==> src/rtl/ssd_pkg.sv <==
// Shared constants and types for the shared-segment display scan path.
package ssd_pkg;

    localparam int SSD_DIGIT_W = 4;
    localparam logic [6:0] SSD_SEG_OFF = 7'b1111111;
    localparam int SSD_DIGITS_DEF = 4;

    typedef logic [$clog2(SSD_DIGITS_DEF)-1:0] ssd_idx_t;

    // A single-digit display still needs a one-bit index register.
    function automatic int ssd_idx_w(input int digits);
        return (digits > 1) ? $clog2(digits) : 1;
    endfunction

endpackage

==> src/rtl/ssd_refresh_prescaler.sv <==
// Digit-slot prescaler: one tick every REFRESH_DIV enabled clocks, frozen while en=0.
module ssd_refresh_prescaler #(
    parameter int REFRESH_DIV = 50000
) (
    input  logic clk,
    input  logic rst,
    input  logic en,
    output logic tick
);

    localparam int CNT_W = $clog2(REFRESH_DIV);
    localparam logic [CNT_W-1:0] LAST = CNT_W'(REFRESH_DIV - 1);

    logic [CNT_W-1:0] count;

    // Gated by en so a frozen count sitting at LAST cannot tick repeatedly.
    assign tick = en && (count == LAST);

    always_ff @(posedge clk or posedge rst) begin
        if (rst) begin
            count <= '0;
        end else if (en) begin
            count <= (count == LAST) ? '0 : count + 1'b1;
        end
    end

endmodule

==> src/rtl/ssd_scan_controller.sv <==
// Double-buffered hex word scanner for a multiplexed display; one digit per refresh slot.
// Optional build macro SSD_LEADING_ZERO_BLANK_EN enables leading-zero blanking.
module ssd_scan_controller
    import ssd_pkg::*;
#(
    parameter int DIGITS      = 4,
    parameter int REFRESH_DIV = 50000
) (
    input  logic                          clk,
    input  logic                          rst,
    input  logic                          en,
    input  logic                          load_valid,
    input  logic [SSD_DIGIT_W*DIGITS-1:0] load_data,
    output logic                          load_ready,
    output logic [SSD_DIGIT_W-1:0]        nibble,
    output logic [DIGITS-1:0]             digit_en_n,
    output logic                          blank,
    output logic                          frame_done
);

    localparam int DATA_W = SSD_DIGIT_W * DIGITS;
    localparam int IDX_W  = ssd_idx_w(DIGITS);
    localparam logic [IDX_W-1:0] LAST_IDX = IDX_W'(DIGITS - 1);

    logic              tick;
    logic              wrap;
    logic [IDX_W-1:0]  idx;
    logic [DATA_W-1:0] shadow;
    logic [DATA_W-1:0] active;
    logic              pending;
    logic              en_q;

    ssd_refresh_prescaler #(
        .REFRESH_DIV(REFRESH_DIV)
    ) u_prescaler (
        .clk  (clk),
        .rst  (rst),
        .en   (en),
        .tick (tick)
    );

    assign wrap = tick && (idx == LAST_IDX);

    always_ff @(posedge clk or posedge rst) begin
        if (rst) begin
            idx <= '0;
        end else if (tick) begin
            idx <= (idx == LAST_IDX) ? '0 : idx + 1'b1;
        end
    end

    // Accept needs pending=0 and transfer needs pending=1, so the two never collide;
    // a word accepted on a wrap edge therefore waits for the following wrap.
    always_ff @(posedge clk or posedge rst) begin
        if (rst) begin
            shadow  <= '0;
            active  <= '0;
            pending <= 1'b0;
        end else if (load_valid && !pending) begin
            shadow  <= load_data;
            pending <= 1'b1;
        end else if (wrap && pending) begin
            active  <= shadow;
            pending <= 1'b0;
        end
    end

    // en is registered so digit enables never follow an input combinationally.
    always_ff @(posedge clk or posedge rst) begin
        if (rst) begin
            frame_done <= 1'b0;
            en_q       <= 1'b1;
        end else begin
            frame_done <= wrap;
            en_q       <= en;
        end
    end

    assign load_ready = ~pending;
    assign nibble     = active[SSD_DIGIT_W*idx +: SSD_DIGIT_W];
    assign digit_en_n = en_q ? ~(DIGITS'(1) << idx) : '1;

`ifdef SSD_LEADING_ZERO_BLANK_EN
    // zero_from[d]: digit d and every digit above it are zero.
    logic [DIGITS:0] zero_from;

    always_comb begin
        zero_from         = '0;
        zero_from[DIGITS] = 1'b1;
        for (int d = DIGITS - 1; d >= 0; d--) begin
            zero_from[d] = zero_from[d+1] && (active[SSD_DIGIT_W*d +: SSD_DIGIT_W] == '0);
        end
    end

    assign blank = (idx != '0) && zero_from[idx];
`else
    assign blank = 1'b0;
`endif

endmodule

==> config.mk <==
export PLATFORM = asap7
export DESIGN_NAME = ssd_scan_controller
export DESIGN_NICKNAME = d
export VERILOG_FILES = /design/src/rtl/ssd_pkg.sv /design/src/rtl/ssd_refresh_prescaler.sv /design/src/rtl/ssd_scan_controller.sv
export SDC_FILE = /design/constraint.sdc
export NUM_CORES = 1
export LEC_CHECK = 0
export BUFFER_PORTS_ARGS = -buffer_cell BUFx2_ASAP7_75t_R
export CORE_MARGIN = 1
export CORE_UTILIZATION = 40
export CORNER = BC
export CTS_CLUSTER_SIZE = 28
export DETAILED_ROUTE_END_ITERATION = 10
export HOLD_SLACK_MARGIN = 10.0
export PLACE_DENSITY_LB_ADDON = 0.3
export SYNTH_ARGS = -nofsm -noshare
export SYNTH_HDL_FRONTEND = slang
export SYNTH_SLANG_ARGS = --single-unit
==> constraint.sdc <==
# times in ps, capacitances in fF
create_clock -name clk -period 362 [get_ports clk]
set_input_delay 36.2 -clock clk [delete_from_list [all_inputs] [get_ports clk]]
set_output_delay 36.2 -clock clk [all_outputs]
set_load 10 [all_outputs]
==> impl_metrics.env, run 1 <==
export IMPL_cp_max_fo=16
export IMPL_status="completed"
export IMPL_core_area_um2=89.8
export IMPL_die_y_um=11.5
export IMPL_p_seq_frac=0.578
export IMPL_p_switching_uw=153
export IMPL_fp_dieW_um=11.5
export IMPL_finalClockSkew_ps=5.19
export IMPL_power_density_nw_per_um2=10800
export IMPL_hold_viol=0
export IMPL_routed_via_count=2296
export IMPL_setup_violations_final=0
export IMPL_tritoncts="done"
export IMPL_first_iter_violations=76
export IMPL_dp_final_hpwl_um=429
export IMPL_routed_wl_um=581
export IMPL_fin_crit_sh=0.759
export IMPL_drive_gt1_frac=0.339
export IMPL_layout_area_overhead_vs_synth_pct=21.7
export IMPL_postCtsSetupRepairBufs=0
export IMPL_maxCapViolations=0
export IMPL_setup_worst_path_end_class="output port"
export IMPL_clock_power_share=0.219
export IMPL_gr_total_overflow=0
export IMPL_antenna_diode_count=0
export IMPL_synth_compound_area_share=0.144
export IMPL_ys_ff_latch=53
export IMPL_tightest_slew_ps=159
export IMPL_synth_xor_area_frac=0.0616
export IMPL_wl_per_cell_um=1.48
export IMPL_clkLatencyLatePin_ps=44
export IMPL_crit_required_ps=326
export IMPL_ir_worst_vdd_mv=2.36
export IMPL_worst_setup_path_type="reg2out"
export IMPL_avgSynthCellArea_um2=0.164
export IMPL_htreeDepth=2
export IMPL_grt_max_degree=33
export IMPL_num_rows=35
export IMPL_syn_cell_area_um2=36.4
export IMPL_via_per_inst=5.86
export IMPL_synth_cell_type_count=24
export IMPL_numCtsBuffers=5
export IMPL_portBuffers=29
export IMPL_nets=341
export IMPL_synthAdderAreaFrac=0
export IMPL_synth_comb_area_leader="simple AND/OR/NAND/NOR gates"
export IMPL_power_uw=477
export IMPL_drc=0
export IMPL_p_leak_nw=23.9
export IMPL_drt_pre_antenna_iters=2
export IMPL_synth_simple_area_share=0.203
export IMPL_grt_usage=0.0564
export IMPL_grt_pass1_vias=2123
export IMPL_swShare=0.321
export IMPL_root_buffer="BUFx2"
export IMPL_clk_pin_slew_ps=39
export IMPL_die_area_um2=133
export IMPL_cp_data_arrival_time_ps=239
export IMPL_cts_buffer_depth=2
export IMPL_globalplace_congestion=0.539
export IMPL_grt_pass1_wl_mm=1.00
export IMPL_rsz0062_at_grt="false"
export IMPL_ys_warn_count=1
export IMPL_syn_inst=222
export IMPL_hold_class="in2reg"
export IMPL_ant_nets=0
export IMPL_start_kind="register"
export IMPL_max_freq_mhz=3640
export IMPL_seq_area_frac_synth=0.552
export IMPL_io_pins=31
export IMPL_slew_headroom=0.502
export IMPL_start_util=0.406
export IMPL_final_max_slew_violation_count=0
export IMPL_combPwrFrac=0.203
export IMPL_fin_crit_ps=275
export IMPL_p_int_uw=324
export IMPL_fillers=486
export IMPL_clock_sinks=53
export IMPL_fin_setup_tns_ps=0
-- logic make-up after synthesis --
group,Yosys count
AND/OR/NAND/NOR,81
flip-flops,53
AO/OA/AOI/OAI,48
buffers and inverters,24
XOR/XNOR,14
other,2
-- cells in the mapped netlist (all sizes together) --
| cell | instances | area [µm²] |
|---|---|---|
| XNOR2 | 4 | 0.642 |
| AND3 | 20 | 1.75 |
| BUF | 10 | 0.744 |
| OA211 | 4 | 0.467 |
| AND2 | 8 | 0.700 |
| TIEHI | 1 | 0.0437 |
| OR5 | 5 | 0.583 |
| INV | 14 | 0.612 |
| OA21 | 17 | 1.74 |
| NAND3 | 1 | 0.160 |
| AOI21 | 16 | 1.87 |
| DFFASRHQN | 53 | 20.1 |
| OR3 | 10 | 0.889 |
| AO21 | 4 | 0.350 |
| TIELO | 1 | 0.0437 |
| AND4 | 2 | 0.204 |
| OAI21 | 7 | 0.816 |
| NAND2 | 23 | 2.01 |
| XOR2 | 10 | 1.60 |
| NOR2 | 1 | 0.0875 |
| OR4 | 4 | 0.408 |
| OR2 | 7 | 0.612 |
-- routing by layer --
metal	wire [µm]	up-vias	track usage
M1	-	893	-
M2	265	1313	0.147
M3	263	78	0.0980
M4	38	12	0.0173
M5	13	0	0.0177
M6	0	0	0
M7	0	-	0
-- cell usage in the layout, fill, tap and decap left out --
cell,n
OR5x1,5
TIEHIx1,53
BUFx3,2
INVx1,14
OR4x1,4
AND4x1,2
NAND2x1,23
AND2x2,8
XOR2x2,10
BUFx2,53
OR3x2,1
AO21x1,4
NOR2x1,1
OR2x2,7
OAI21x1,7
DFFASRHQNx1,53
INVx5,3
NAND3x1,1
OA21x2,17
OR3x1,9
OA211x2,4
AND3x1,20
XNOR2x2,4
AOI21x1,16
TIELOx1,1
-- stage by stage --
step           hold WS [ps]  setup WS (ps)  std cells  instance area (µm²)   util
6_report               13.5           87.2        392                 44.3  0.494
5_1_grt                10.9           79.0        392                 44.3  0.494
4_1_cts                12.8           87.1        392                 44.3  0.494
3_5_place_dp           40.1           99.1        365                 42.3  0.471
3_3_place_gp           40.1            104        365                 42.3  0.471
2_1_floorplan          26.2            140        274                 38.7      -
-- worst paths after layout --
check / cells past startpoint / start / end / slack [ps]
max: 4 / idx[0] / nibble[3] / 87
min: 3 / load_data[10] / shadow[10] / 14
max reg2reg: 4 / u_prescaler.count[8] / pending / 102
min reg2reg: 1 / active[4] / active[4] / 41
max in group asynchronous: 3 / rst / u_prescaler.count[12] / 251
min in group asynchronous: 2 / rst / u_prescaler.count[2] / 25
-- repair_timing --
item | 4_1_cts | 5_1_grt
hold buffers | 19 | 0
endpoints found under the hold margin | 19 | 0
gates resized for setup | 0 | 0
endpoints found under the setup margin | 0 | 0
-- cell type report --
class / count / area, µm² / area share
clock buffers: 5 / 0.365 / 0.00822
clock inverters: 3 / 0.306 / 0.00691
inverters: 14 / 0.612 / 0.0138
multi-input cells: 143 / 14.9 / 0.336
flip-flops and latches: 53 / 20.1 / 0.453
well taps: 70 / 2.04 / 0.0460
tie cells: 54 / 2.36 / 0.0533
repair buffers: 50 / 3.67 / 0.0829
-- worst max-delay path, cell delays in order (launching register included) --
cell         delay, ps
DFFASRHQNx1         83
INVx1               47
OAI21x1             19
AO21x1              17
BUFx2               26
-- sequential cells by signal, indices dropped and copies added (netlist names) --
signal,cells
active,16
en_q,1
frame_done,1
idx,2
pending,1
shadow,16
u_prescaler.count,16
-- power by group through the flow --
stage               clock [mW]  sequential, mW  combinational [mW]
finish                   0.105           0.276              0.0969
global route             0.113           0.279               0.102
CTS                      0.107           0.276              0.0968
detailed placement           0           0.282              0.0919
global placement             0           0.282              0.0912
floorplan                    0           0.273              0.0899
No activity file was read; power rests on OpenSTA's default activity.
==> run 2: changes to the inputs <==
ABC_AREA = 1   (was not set)
clock period = 260 ps   (was 362 ps; I/O delays follow)
==> impl_metrics.env, run 2 <==
export IMPL_status="completed"
export IMPL_finalClockSkew_ps=5.70
export IMPL_root_buffer="BUFx2"
export IMPL_start_kind="register"
export IMPL_routed_via_count=2714
export IMPL_clk_pin_slew_ps=40
export IMPL_critPathSlowestCell="DFFASRHQNx1"
export IMPL_p_seq_frac=0.499
export IMPL_reg2reg_slack_ps=47
export IMPL_yosysMostFrequentCell="DFFASRHQNx1"
export IMPL_ys_flop_type="DFFASRHQNx1"
export IMPL_final_max_slew_violation_count=0
export IMPL_clock_power_share=0.228
export IMPL_core_area_um2=106
export IMPL_fin_ws_ps=15.6
export IMPL_setup_worst_path_end_class="output port"
export IMPL_tritoncts="done"
export IMPL_p_leak_nw=26.5
export IMPL_rsz0062_at_grt="false"
export IMPL_cts_hold_fix_buffers=39
export IMPL_ir_worst_vdd_mv=6.60
export IMPL_grt_usage=0.0583
export IMPL_numCtsBuffers=5
export IMPL_layout_area_overhead_vs_synth_pct=24.5
export IMPL_start_util=0.407
export IMPL_die_y_um=12.4
export IMPL_fp_dieW_um=12.4
export IMPL_layout_commonest_cell="BUFx2"
export IMPL_die_area_um2=153
export IMPL_dp_cells=446
export IMPL_ant_nets=0
export IMPL_ys_ff_latch=53
export IMPL_top_regs="active: 16 flops, shadow: 16 flops, u_prescaler.count: 16 flops"
export IMPL_p_switching_uw=235
export IMPL_tightest_slew_ps=107
export IMPL_portBuffers=29
export IMPL_maxCapViolations=0
export IMPL_dp_final_hpwl_um=498
export IMPL_swShare=0.362
export IMPL_antenna_diode_count=0
export IMPL_nets=447
export IMPL_combPwrFrac=0.273
export IMPL_avgSynthCellArea_um2=0.147
export IMPL_io_pins=31
export IMPL_clkLatencyLatePin_ps=46
export IMPL_seq_area_frac_synth=0.467
export IMPL_yosysTopAreaCell="DFFASRHQNx1"
export IMPL_cts_resized_gates=0
export IMPL_fin_setup_tns_ps=0
export IMPL_cp_data_arrival_time_ps=218
export IMPL_gr_total_overflow=0
export IMPL_clock_sinks=53
export IMPL_drive_gt1_frac=0.297
export IMPL_first_iter_violations=67
export IMPL_final_cells=504
export IMPL_ys_warn_count=1
export IMPL_drt_pre_antenna_iters=3
export IMPL_routed_wl_um=676
export IMPL_cts_buffer_depth=2
export IMPL_grt_max_degree=33
export IMPL_drc=0
export IMPL_syn_cell_area_um2=43.0
export IMPL_place_area_um2=49.1
export IMPL_htreeDepth=2
export IMPL_power_density_nw_per_um2=12100
export IMPL_netlist_top_cells_area="DFFASRHQNx1, NAND2x1, NAND3x1"
export IMPL_num_rows=38
export IMPL_worst_setup_path_type="reg2out"
export IMPL_via_per_inst=5.38
export IMPL_hold_viol=0
export IMPL_fin_crit_ps=244
export IMPL_slew_headroom=0.667
export IMPL_postLayoutCellArea_um2=53.6
export IMPL_max_freq_mhz=4090
export IMPL_grt_pass1_vias=2543
export IMPL_setup_violations_final=0
export IMPL_synth_cell_type_count=30
export IMPL_syn_inst=293
export IMPL_globalplace_congestion=0.520
export IMPL_synthTopCellsByCount="DFFASRHQNx1, INVx1, NAND2x1"
export IMPL_layout_common_cells="BUFx2, DFFASRHQNx1, TIEHIx1"
export IMPL_fin_crit_sh=0.940
export IMPL_synth_top_area_share=0.467
export IMPL_place_ws_ps=54.9
export IMPL_async_flop_share=1.00
export IMPL_crit_required_ps=234
export IMPL_crit_chain="NOR2x1 > AO22x1 > AO221x1 > BUFx2"
export IMPL_p_int_uw=413
export IMPL_wl_per_cell_um=1.34
export IMPL_fillers=585
export IMPL_grt_pass1_wl_mm=1.16
export IMPL_power_uw=648
export IMPL_postCtsSetupRepairBufs=0
export IMPL_cp_max_fo=7
export IMPL_hold_class="in2reg"
export IMPL_cp_slowest_stage_delay_ps=63
-- run 2: cell count changes after synthesis, sizes merged, moves of 10 or more --
cell	before	now
OAI21	7	18
AND3	20	9
INV	14	56
OA21	17	1
AOI21	16	1
NOR2	1	37
NAND3	1	20
NAND2	23	37
AO21	4	20
OR3	10	0
-- run 2: final timing paths --
check	cells past startpoint	from	endpoint
setup reg to reg	5	idx[0]	active[8]
min in group asynchronous	4	rst	shadow[2]
max in group asynchronous	5	rst	u_prescaler.count[2]
setup / recovery	4	idx[0]	nibble[1]
hold reg to reg	3	active[4]	active[4]
hold / removal	4	load_data[9]	shadow[9]
-- run 2: logic make-up (layout without fill, tap and decap cells) --
group | count (synthesis) | in the layout | share of synthesized area
and+or+nand+nor | 114 | 114 | 0.289
buffers and inverters | 66 | 149 | 0.0843
DFF | 53 | 53 | 0.467
AOI/OAI and AO/OA | 48 | 48 | 0.120
xor gates and xnor gates | 10 | 10 | 0.0373
other | 2 | 54 | 0.00203
-- run 2: final cells by class --
class | count | area (µm²) | share of cell area
flip-flops and latches | 53 | 20.1 | 0.375
multi-input cells | 172 | 19.2 | 0.359
repair buffers | 85 | 6.28 | 0.117
inverters | 56 | 2.54 | 0.0473
tie cells | 54 | 2.36 | 0.0441
well taps | 76 | 2.22 | 0.0413
clock inverters | 3 | 0.510 | 0.00952
clock buffers | 5 | 0.365 | 0.00680
-- run 2: power by group through the flow --
stage / clock (mW) / combinational, mW / sequential (mW)
after global routing: 0.159 / 0.187 / 0.327
after detailed placement: 0 / 0.160 / 0.332
final: 0.148 / 0.177 / 0.324
after CTS: 0.152 / 0.174 / 0.324
after global placement: 0 / 0.160 / 0.331
after floorplan: 0 / 0.147 / 0.327
-- run 2: worst max-delay path, delay by kind of cell, from the launching register on --
family | cells | cell delay [ps]
flops | 1 | 63
compound gates | 2 | 48
simple gates | 1 | 34
buf+inv | 1 | 25
-- run 2: metrics by stage --
stage	hold slack [ps]	util
floorplan	16.0	-
global placement	36.3	0.464
detailed placement	36.3	0.464
CTS	10.0	0.499
global route	10.1	0.506
finish	13.0	0.506
-- run 2: per-layer routing --
layer  routed length, µm  track usage
M3                   313        0.109
M4                    45       0.0161
M6                     0            0
M7                     0            0
M2                   293        0.141
M5                    24       0.0226
==> run 3: changes to the inputs <==
CORE_ASPECT_RATIO = 0.9   (was not set)
GPL_ROUTABILITY_DRIVEN = 0   (was not set)
==> impl_metrics.env, run 3 (same netlist as run 2, synthesis figures left out) <==
export IMPL_status="completed"
export IMPL_fin_setup_tns_ps=0
export IMPL_whs_ps=13.2
export IMPL_fin_crit_sh=0.911
export IMPL_top_regs="active: 16 flops, shadow: 16 flops, u_prescaler.count: 16 flops"
export IMPL_routed_via_count=2665
export IMPL_cts_resized_gates=0
export IMPL_worst_hold_path_endpoint="en_q"
export IMPL_tightest_slew_ps=125
export IMPL_worst_r2r_cell_count=5
export IMPL_routed_wl_um=656
export IMPL_maxCapViolations=0
export IMPL_postCtsSetupRepairBufs=0
export IMPL_die_area_um2=153
export IMPL_reg2reg_slack_ps=50
export IMPL_core_area_um2=106
export IMPL_cp_data_arrival_time_ps=211
export IMPL_first_iter_violations=84
export IMPL_crit_required_ps=234
export IMPL_htreeDepth=2
export IMPL_crit_chain="NOR2x1 > AO22x1 > AO221x1 > BUFx2"
export IMPL_clk_pin_slew_ps=22
export IMPL_nets=433
export IMPL_die_y_um=11.8
export IMPL_grt_usage=0.0560
export IMPL_p_leak_nw=26.0
export IMPL_drive_gt1_frac=0.273
export IMPL_cts_buffer_depth=2
export IMPL_root_buffer="BUFx4"
export IMPL_numCtsBuffers=5
export IMPL_tritoncts="done"
export IMPL_start_kind="register"
export IMPL_clock_sinks=53
export IMPL_ir_worst_vdd_mv=6.13
export IMPL_layout_commonest_cell="BUFx2"
export IMPL_dp_final_hpwl_um=499
export IMPL_fp_dieW_um=12.9
export IMPL_portBuffers=29
export IMPL_rr_endpoint="active[0]"
export IMPL_setup_worst_path_end_class="output port"
export IMPL_slew_headroom=0.608
export IMPL_setup_violations_final=0
export IMPL_antenna_diode_count=0
export IMPL_power_density_nw_per_um2=12500
export IMPL_reg2reg_from="idx[0]"
export IMPL_final_core_util=0.494
export IMPL_gr_total_overflow=0
export IMPL_finalClockSkew_ps=3.84
export IMPL_min_from="en"
export IMPL_ant_nets=0
export IMPL_drt_pre_antenna_iters=2
export IMPL_cp_slowest_stage_delay_ps=60
export IMPL_grt_max_degree=33
export IMPL_critPathSlowestCell="DFFASRHQNx1"
export IMPL_grt_pass1_vias=2577
export IMPL_fin_ws_ps=23.1
export IMPL_layout_common_cells="BUFx2, DFFASRHQNx1, TIEHIx1"
export IMPL_max_freq_mhz=4220
export IMPL_final_max_slew_violation_count=0
export IMPL_layout_area_overhead_vs_synth_pct=21.6
export IMPL_drc=0
export IMPL_cp_max_fo=7
export IMPL_rsz0062_at_grt="false"
export IMPL_grt_pass1_wl_mm=1.12
export IMPL_dp_cells=441
export IMPL_start_util=0.406
export IMPL_cts_hold_fix_buffers=37
export IMPL_num_rows=36
export IMPL_wl_per_cell_um=1.35
export IMPL_hold_path_depth=3
export IMPL_io_pins=31
export IMPL_hold_viol=0
export IMPL_hold_class="in2reg"
export IMPL_place_ws_ps=58.1
export IMPL_via_per_inst=5.48
export IMPL_worst_setup_path_type="reg2out"
export IMPL_clkLatencyLatePin_ps=45
export IMPL_fin_crit_ps=237
export IMPL_final_cells=486
-- run 3: cell count changes in the layout (fill, tap and decap cells not counted), sizes merged --
cell,delta
CKINVDC,-1
INV,+1
BUF,-14
-- run 3: worst max-delay path, delay by kind of cell, from the launching register on --
family	cells	cell delay [ps]
flip-flops	1	60
AO/OA/AOI/OAI	2	46
AND/OR/NAND/NOR	1	33
buffers and inverters	1	25
-- run 3: routing by layer --
layer	vias to the layer above	routed length (µm)	global-route usage	share of wire
M1	1086	-	-	-
M2	1470	289	0.133	0.44
M3	94	307	0.110	0.47
M4	15	37	0.0144	0.056
M5	0	21	0.0170	0.032
M6	0	0	0	0
M7	-	0	0	0
-- run 3: final cells by class --
| class | instances | area (µm²) |
|---|---|---|
| clock buffer | 5 | 0.510 |
| inverter | 56 | 2.54 |
| clock inverter | 3 | 0.262 |
| fill | 583 | 53.7 |
| timing repair buffer | 71 | 5.25 |
| tie | 54 | 2.36 |
| sequential | 53 | 20.1 |
| multi-input combinational | 172 | 19.2 |
| tap | 72 | 2.10 |
-- run 3: where the power goes --
group / switching [mW] / total [mW] / internal (mW)
logic: 0.0840 / 0.172 / 0.0881
registers: 0.0401 / 0.324 / 0.284
clock network: 0.104 / 0.158 / 0.0541
total: 0.228 / 0.655 / 0.426
-- run 3: how the worst max path moves through the flow --
stage                        from          to  slack (ps)  cells past startpoint
after floorplan           pending     pending          48                      5
after global placement     idx[0]  active[10]          58                      5
after detailed placement   idx[0]  active[10]          58                      5
after CTS                  idx[0]   nibble[1]          22                      4
after global routing       idx[0]   nibble[1]          15                      4
final                      idx[0]   nibble[1]          23                      4
-- run 3: through the flow --
step | instance area, µm² | power, mW
after floorplan | 45.3 | 0.473
after global placement | 48.9 | 0.490
after detailed placement | 48.9 | 0.492
after CTS | 52.3 | 0.659
after global routing | 52.3 | 0.677
final | 52.3 | 0.655
